$ cat src/rtl/tdc_pulse_gen.sv
// Start/stop edge-pair generator for TDC calibration: bursts of N+1 pairs, stop trails start by D+1 cycles.
// Optional TDC_PULSE_GEN_GAP_EN adds cfg_gap (inter-pair gap of G+1 cycles); otherwise the gap is 1 cycle.
module tdc_pulse_gen #(
  parameter int CNT_W   = 8,
  parameter int BURST_W = 4
) (
  input  logic               clk,
  input  logic               rst,
  input  logic               go,
  input  logic               abort,
  input  logic [CNT_W-1:0]   cfg_delay,
  input  logic [CNT_W-1:0]   cfg_width,
  input  logic [BURST_W-1:0] cfg_count,
`ifdef TDC_PULSE_GEN_GAP_EN
  input  logic [CNT_W-1:0]   cfg_gap,
`endif
  output logic               ready,
  output logic               busy,
  output logic               start_out,
  output logic               stop_out,
  output logic               done,
  output logic [BURST_W-1:0] pair_idx
);

  typedef enum logic [1:0] {IDLE, PAIR, GAP} state_t;

  state_t             state;
  logic [CNT_W:0]     cnt;
  logic [CNT_W-1:0]   d_q;
  logic [CNT_W-1:0]   w_q;
  logic [BURST_W-1:0] n_q;

  logic [CNT_W:0] d_ext;
  logic [CNT_W:0] w_ext;
  logic [CNT_W:0] stop_lo;
  logic [CNT_W:0] last_cnt;
  logic [CNT_W:0] cnt_nx;
  logic           gap_last;

  assign d_ext    = {1'b0, d_q};
  assign w_ext    = {1'b0, w_q};
  assign stop_lo  = d_ext + (CNT_W+1)'(1);
  // The stop window ends exactly on the last count of the pair, so last_cnt doubles as its upper bound.
  assign last_cnt = stop_lo + w_ext;
  assign cnt_nx   = cnt + (CNT_W+1)'(1);

`ifdef TDC_PULSE_GEN_GAP_EN
  logic [CNT_W-1:0] g_q;
  logic [CNT_W-1:0] gcnt;
  assign gap_last = (gcnt == g_q);
`else
  assign gap_last = 1'b1;
`endif

  // Outputs are registered from the next count value so each pulse lines up with its cycle.
  always_ff @(posedge clk) begin
    if (rst) begin
      state     <= IDLE;
      cnt       <= '0;
      d_q       <= '0;
      w_q       <= '0;
      n_q       <= '0;
      ready     <= 1'b1;
      busy      <= 1'b0;
      start_out <= 1'b0;
      stop_out  <= 1'b0;
      done      <= 1'b0;
      pair_idx  <= '0;
`ifdef TDC_PULSE_GEN_GAP_EN
      g_q       <= '0;
      gcnt      <= '0;
`endif
    end else begin
      done <= 1'b0;
      unique case (state)
        IDLE: begin
          if (go && !abort) begin
            d_q       <= cfg_delay;
            w_q       <= cfg_width;
            n_q       <= cfg_count;
`ifdef TDC_PULSE_GEN_GAP_EN
            g_q       <= cfg_gap;
`endif
            state     <= PAIR;
            cnt       <= '0;
            pair_idx  <= '0;
            ready     <= 1'b0;
            busy      <= 1'b1;
            start_out <= 1'b1;
            stop_out  <= 1'b0;
          end
        end
        PAIR: begin
          if (abort) begin
            state     <= IDLE;
            ready     <= 1'b1;
            busy      <= 1'b0;
            start_out <= 1'b0;
            stop_out  <= 1'b0;
            pair_idx  <= '0;
          end else if (cnt == last_cnt) begin
            start_out <= 1'b0;
            stop_out  <= 1'b0;
            if (pair_idx == n_q) begin
              state    <= IDLE;
              ready    <= 1'b1;
              busy     <= 1'b0;
              done     <= 1'b1;
              pair_idx <= '0;
            end else begin
              state <= GAP;
`ifdef TDC_PULSE_GEN_GAP_EN
              gcnt  <= '0;
`endif
            end
          end else begin
            cnt       <= cnt_nx;
            start_out <= (cnt_nx <= w_ext);
            stop_out  <= (cnt_nx >= stop_lo);
          end
        end
        GAP: begin
          if (abort) begin
            state    <= IDLE;
            ready    <= 1'b1;
            busy     <= 1'b0;
            pair_idx <= '0;
          end else if (gap_last) begin
            state     <= PAIR;
            cnt       <= '0;
            pair_idx  <= pair_idx + BURST_W'(1);
            start_out <= 1'b1;
          end else begin
`ifdef TDC_PULSE_GEN_GAP_EN
            gcnt <= gcnt + CNT_W'(1);
`endif
          end
        end
        default: state <= IDLE;
      endcase
    end
  end

endmodule
$ cat config.mk
export PLATFORM = ihp-sg13g2
export DESIGN_NAME = tdc_pulse_gen
export DESIGN_NICKNAME = d
export VERILOG_FILES = /design/src/rtl/tdc_pulse_gen.sv
export SDC_FILE = /design/constraint.sdc
export NUM_CORES = 1
export LEC_CHECK = 0
export ABC_AREA = 1
export BUFFER_PORTS_ARGS = -buffer_cell sg13g2_buf_2
export CORE_MARGIN = 20
export CORE_UTILIZATION = 59
export CTS_CLUSTER_SIZE = 8
export DETAILED_ROUTE_END_ITERATION = 8
export HOLD_SLACK_MARGIN = 0.02
export PLACE_DENSITY_LB_ADDON = 0.15
export SYNTH_ARGS = -nofsm -noshare
export SYNTH_HDL_FRONTEND = slang
export SYNTH_SLANG_ARGS = --single-unit
export TNS_END_PERCENT = 1
$ cat constraint.sdc
create_clock -name clk -period 2.86 [get_ports clk]
set_clock_uncertainty 0.1 [all_clocks]
set_input_delay 0.572 -clock clk [delete_from_list [all_inputs] [get_ports clk]]
set_output_delay 0.572 -clock clk [all_outputs]
set_load 0.005 [all_outputs]
==> results of run 1 <==
[cell usage after synthesis (all sizes together)]
library cell  number
a21o               3
nand4              1
nand3             31
xnor2             27
dfrbpq            40
nor3               1
nand2b             6
nor2              27
nand3b             2
a22oi              7
o21ai             31
tiehi              1
nand2             60
nor4               1
a21oi             44
and4               1
buf               11
xor2               4
nor2b              3
inv               52
[registers in the layout, summed over array words and instances, names as in the netlist]
signal / count
n_q: 4
start_out: 1
stop_out: 1
state: 2
busy: 1
w_q: 8
ready: 1
pair_idx: 4
done: 1
cnt: 9
d_q: 8
[metal layers]
metal	share of wire	track usage	routed length (um)	vias up
Metal5	0	0	0	-
Metal1	-	-	-	1308
Metal4	0.032	0.000287	271	0
Metal3	0.45	0.124	3760	51
Metal2	0.52	0.179	4340	1023
[power by group]
| group | switching (mW) | total (mW) | internal (mW) |
|---|---|---|---|
| Sequential | 0.0121 | 0.799 | 0.787 |
| Clock | 0.124 | 0.239 | 0.115 |
| Combinational | 0.0953 | 0.158 | 0.0622 |
[final timing paths]
check,from,endpoint,slack [ns],cells past startpoint
max,d_q[0],cnt[1],0.38,23
min,n_q[2],n_q[2],0.20,2
max reg2reg,d_q[0],cnt[1],0.38,23
min reg2reg,n_q[2],n_q[2],0.20,2
[cells by family (layout without fill, tap and decap cells)]
group                     Yosys count  in the layout  synth area share
buffers and inverters              63            108            0.0792
AOI/OAI and AO/OA                  85             85             0.170
and+or+nand+nor                   133            133             0.235
xor gates and xnor gates           31             31            0.0959
DFF                                40             40             0.417
other                               1             40           0.00155
[cell type report]
cell class                 instances  area share
multi-input combinational        249       0.435
tie                               40      0.0536
sequential                        40       0.362
inverter                          52      0.0526
timing repair buffer              47      0.0737
clock buffer                       9      0.0241
[worst register-to-register path, stage by stage, from the launching register on]
cell and delay [ns]:
dfrbpq_1 0.26, nand3_1 0.22, nand3_1 0.13, nand2_2 0.08
o21ai_1 0.15, nand2_1 0.08, nand2_1 0.07, nand2_1 0.07
nand2_1 0.05, nand2_2 0.08, nand2_2 0.05, nand2_2 0.07
nand2_2 0.04, nand2_2 0.07, nand2_1 0.05, nand2_1 0.05
nand2_1 0.04, nand3_1 0.14, nand2_2 0.08, nand2_2 0.08
inv_2 0.08, buf_1 0.16, nand2_1 0.08, a21oi_1 0.08
==> metrics, run 1 <==
Num CTS Buffers=9; FMAX=403 MHz; Max-Cap Viols=0; Slew Viols, Final=0; final net count=roughly 460; input/output buffers=32; Gate Count Post-Synth=between 300 and 400; Antenna Cells=0; clk sinks=40; pins over their fanout limit=0; drt wl/cell=19.1 um; count of state elements after synthesis=40; Synth warnings=1; Pre-Repair DR Iteration Count=4; largest net degree at the start of global routing=9; Yosys top cell area share=0.417; CORE AREA=7380 sq um; Mapped Area=about 4700 sq um; cell leakage power=roughly 140 nW; initial antenna violation count=0; largest cells by area after synthesis=dfrbpq_1, xnor2_1, a21oi_1; Die X=129 um; clk root buf=buf_4; DR iter-0 viols=around 130; setup bufs post-CTS=0; Worst Path Required=2.86 ns; final worst setup slack=around 0.38 ns; minimum clock period after layout=2.48 ns; Post-Place Worst Slack=0.397 ns; Peak VDD IR=2100 uV; crit path max fanout=7; Crit-path slowest cell=dfrbpq_1; placed cell area=5290 sq um; HP Class=reg -> reg; non-filler instance count after layout=between 400 and 500; Placed Cells=428; TritonCTS clock tree=built; Pwr Density=221 nW/um^2; DRT antenna net count=0; hold buffers post-CTS=0; Util after Layout=0.734; Slowest Stage Delay on Critical Path=between 0.2 and 0.3 ns; clk slew on worst S/H paths=roughly 0.04 ns; drt via density=5.45; Critical Path AT=2.48 ns; CP endpoint kind=flop; hpwl dp=6800 um; I/O pin cnt=33; Layout area overhead=15.5%; commonest non-fill, non-tap cell in the layout=nand2_1; DRC=0; clock network latency to the later pin of the worst-skew pair=0.22 ns; endpoints failing hold=0; cell family contributing the most delay on the critical path=simple AND/OR/NAND/NOR gates; final WL=8360 um; unrepaired setup endpoints after global routing=no; Slew HR=0.896; Reg area=1960 sq um; worst path cell trace=nand3_1 > nand3_1 > nand2_2 > o21ai_1 > nand2_1 > nand2_1 > nand2_1 > nand2_1 > nand2_2 > nand2_2 > nand2_2 > nand2_2 > nand2_2 > nand2_1 > nand2_1 > nand2_1 > nand3_1 > nand2_2 > nand2_2 > inv_2 > buf_1 > nand2_1 > a21oi_1; via count=between 2000 and 2500; Mapped Avg Cell Area=approximately 13 sq um; Tcrit/Tclk final=0.867; Seq/Total Area, Yosys=0.417; Remaining Overflow, GRT=0; CP Launch Type=flop; area leader, netlist=dfrbpq_1; cts repair resizes=0; placer congestion estimate=0.529; Cell variety after synth=25; FP Rows=22; design area=5420 sq um; Total Routing Usage GR=0.0741; Multi-input gate area=2360 sq um; Initial Utilization=0.636; Clock Tree Buf Depth=2; final total power=approximately 1.2 mW; die area=16700 sq um; Setup-failing EPs final=0; Fin Hold WS=0.198 ns; commonest cells after routing, fill and taps aside=nand2_1, inv_1, a21oi_1; number of global-route vias before repair=2383; H-Tree Level Count=3; status=completed; Tapcells=0; Die Ht=around 130 um; Fin Setup TNS=0 ns; first-pass GRT wire length=roughly 14000 um; total buffers and inverters traversed by the critical path=2; kind of critical path=reg -> reg; Layout fillers=369; worst-margin pin slew=0.260 ns; share of cells above drive strength 1=0.124
No activity file was read; power rests on OpenSTA's default activity.
==> run 2: changes to the inputs <==
- ABC_AREA: 1 -> default
- ABC_CLOCK_PERIOD_IN_PS: default -> 2860
- CORE_UTILIZATION: 59 -> 60
==> run 2 against run 1 <==
Sequential cell count stayed put. Routed wire length increased by 56%. Hold slack gained 0.017 ns. Non-clock buffer count rose by 20. Area after synthesis increased by 43%. Largest power group unchanged. Highest routed layer is now Metal5.
==> metrics, run 2 <==
DR iter-0 viols=264 (+100%); Most flops, register=cnt; Fin Setup TNS=0 ns (unchanged); DR WL Metal4=559 um (+110%); HP Class=reg -> reg; most common cell in the netlist=nand2_1; worst-margin pin slew=0.536 ns (+0.276 ns); endpoints failing hold=0 (unchanged); Antenna Cells=0 (unchanged); unrepaired setup endpoints after global routing=no; Layout area overhead=3.44%; cell family contributing the most delay on the critical path=simple AND/OR/NAND/NOR gates; crit path max fanout=8 (+1); Synth warnings=1 (unchanged); Gate Count Post-Synth=517 (+46%); Total Routing Usage GR=0.0852 (+0.0111); FMAX=384 MHz (-4.7%); hold buffers post-CTS=0 (unchanged); Tapcells=0 (unchanged); design area=6930 sq um (+28%); drt wl/cell=22.6 um (+18%); CP dominant cell by count=nand3_1; Die X=146 um (+13%); final net count=604 (+30%); worst hold endpoint=n_q[2]; Sw Ratio=0.206 (+0.0120); Remaining Overflow, GRT=0 (unchanged); Worst Path Required=2.87 ns (about the same); DRC=0 (unchanged); clk root buf=buf_4; setup bufs post-CTS=0 (unchanged); Mapped Area=6700 sq um (+43%); Synth top cells by count=nand2_1, o21ai_1, a21oi_1, dfrbpq_1, nor2_1; cts repair resizes=0 (unchanged); initial antenna violation count=0 (unchanged); status=completed; Crit-path slowest cell=a221oi_1; Seq/Total Area, Yosys=0.292 (-0.125); number of global-route vias before repair=3539 (+49%); Clock Tree Buf Depth=2 (unchanged); Yosys top cell area share=0.292 (-0.125); CP endpoint kind=flop; Die Ht=146 um (+13%); pins over their fanout limit=0 (unchanged); Setup-failing EPs final=0 (unchanged); R2R cell count=10 (-57%); I/O pin cnt=33 (unchanged); count of state elements after synthesis=40 (unchanged); total buffers and inverters traversed by the critical path=1 (-1); Critical R2R Capture=cnt[8]; biggest regs=cnt (9), d_q (8), w_q (8); Max-Cap Viols=0 (unchanged); clk slew on worst S/H paths=0.04 ns (about the same); H-Tree Level Count=3 (unchanged); placer congestion estimate=0.502 (-5.1%); via count=3618 (+52%); Pwr Density=174 nW/um^2 (-21%); Num CTS Buffers=9 (unchanged); cell leakage power=255 nW (+76%); Slew HR=0.786 (-0.110); sequential share of power=0.656 (-0.012); hpwl dp=10500 um (+55%); Largest register FFs=9 (unchanged); drt via density=6.26 (+15%); Mapped Avg Cell Area=13.0 sq um (-2.5%); Slew Viols, Final=0 (unchanged); Slowest Stage Delay on Critical Path=0.51 ns (+0.25 ns); Pre-Repair DR Iteration Count=4 (unchanged); TritonCTS clock tree=built; clk sinks=40 (unchanged); worst r2r src=d_q[2]; Internal=956 uW (-0.79%); Layout fillers=609 (+65%); kind of critical path=reg -> reg; area leader, netlist=dfrbpq_1; first-pass GRT wire length=21100 um (+54%); minimum clock period after layout=2.60 ns (+0.124 ns); hold path depth=2 (unchanged); worst hold start=n_q[2]; ys flop type=dfrbpq_1; CORE AREA=10700 sq um (+45%); clock network latency to the later pin of the worst-skew pair=0.23 ns (about the same); clock share of power=0.204 (+0.004); largest cells by area after synthesis=dfrbpq_1, nand2_1, o21ai_1; largest net degree at the start of global routing=9 (unchanged); Tcrit/Tclk final=0.911 (+0.0432); r2r setup slk=0.26 ns (-0.12 ns); die area=21200 sq um (+27%); final WL=13100 um (+56%); commonest cells after routing, fill and taps aside=nand2_1, o21ai_1, a21oi_1; Psw=247 uW (+6.9%); Cell variety after synth=36 (+44%); Metal3 WL=5800 um (+54%); share of cells above drive strength 1=0.0848 (-0.0388); input/output buffers=32 (unchanged); Peak VDD IR=2310 uV (+9.9%); DRT antenna net count=0 (unchanged); worst path cell trace=nand3_1 > nor2_1 > xnor2_1 > nor3_1 > nor4_1 > nand3_1 > a221oi_1 > buf_1 > o21ai_1 > a21o_1; FP Rows=27 (+23%); placed cell area=6800 sq um (+29%); Initial Utilization=0.625 (-0.0111); combinational power share=0.140 (+0.008); Critical Path AT=2.61 ns (+0.13 ns); WL Metal2=6660 um (+54%); CP Launch Type=flop; commonest non-fill, non-tap cell in the layout=nand2_1
==> run 2: layout make-up <==
type,count,area [sq um],area share
multi-input cells,398,3880,0.559
flip-flops and latches,40,1960,0.283
repair buffers,67,544,0.0785
tie cells,40,290,0.0419
clock buffers,9,131,0.0188
inverters,24,131,0.0188
==> run 2: cell families (layout without fill, tap and decap cells) <==
| group | after synthesis | after routing | synth area share |
|---|---|---|---|
| AOI/OAI and AO/OA | 148 | 148 | 0.228 |
| xor gates and xnor gates | 21 | 21 | 0.0455 |
| buffers and inverters | 78 | 100 | 0.128 |
| DFF | 40 | 40 | 0.292 |
| muxes | 2 | 2 | 0.00542 |
| other | 1 | 40 | 0.00108 |
| and+or+nand+nor | 227 | 227 | 0.299 |
==> run 2: worst max path at each step <==
stage	from	endpoint	slack, ns	cells after the start
2_1_floorplan	d_q[1]	cnt[5]	0.96	12
3_3_place_gp	d_q[2]	cnt[5]	0.45	10
3_5_place_dp	d_q[2]	cnt[8]	0.33	10
4_1_cts	d_q[0]	cnt[8]	0.32	10
5_1_grt	d_q[2]	cnt[8]	0.06	10
6_report	d_q[2]	cnt[8]	0.26	10
==> run 2: power by group through the flow <==
stage / registers [mW] / clock network [mW] / logic [mW]
floorplan: 0.791 / 0 / 0.147
global placement: 0.799 / 0 / 0.161
detailed placement: 0.799 / 0 / 0.166
CTS: 0.790 / 0.253 / 0.166
global route: 0.791 / 0.273 / 0.189
finish: 0.790 / 0.245 / 0.169
==> run 2: worst min-delay path, stage by stage (launching register included) <==
cell and delay [ns]:
dfrbpq_1 0.19, nand2_1 0.04, a21oi_1 0.05
==> run 2: per-stage QoR <==
stage | hold slack [ns] | setup WS, ns | cells | util | power, mW
after floorplan | 0.183 | 0.958 | 556 | - | 0.939
after global placement | 0.200 | 0.454 | 569 | 0.634 | 0.960
after detailed placement | 0.210 | 0.332 | 569 | 0.634 | 0.965
after CTS | 0.221 | 0.315 | 578 | 0.646 | 1.21
after global routing | 0.238 | 0.0570 | 578 | 0.646 | 1.25
final | 0.215 | 0.256 | 578 | 0.646 | 1.20
==> run 2: routing by layer <==
layer   up-vias  global-route usage  part of all wire
Metal3      122               0.135              0.44
Metal2     1583               0.216              0.51
Metal4        4                   0             0.043
Metal5        -                   0            0.0033
Metal1     1909                   -                 -
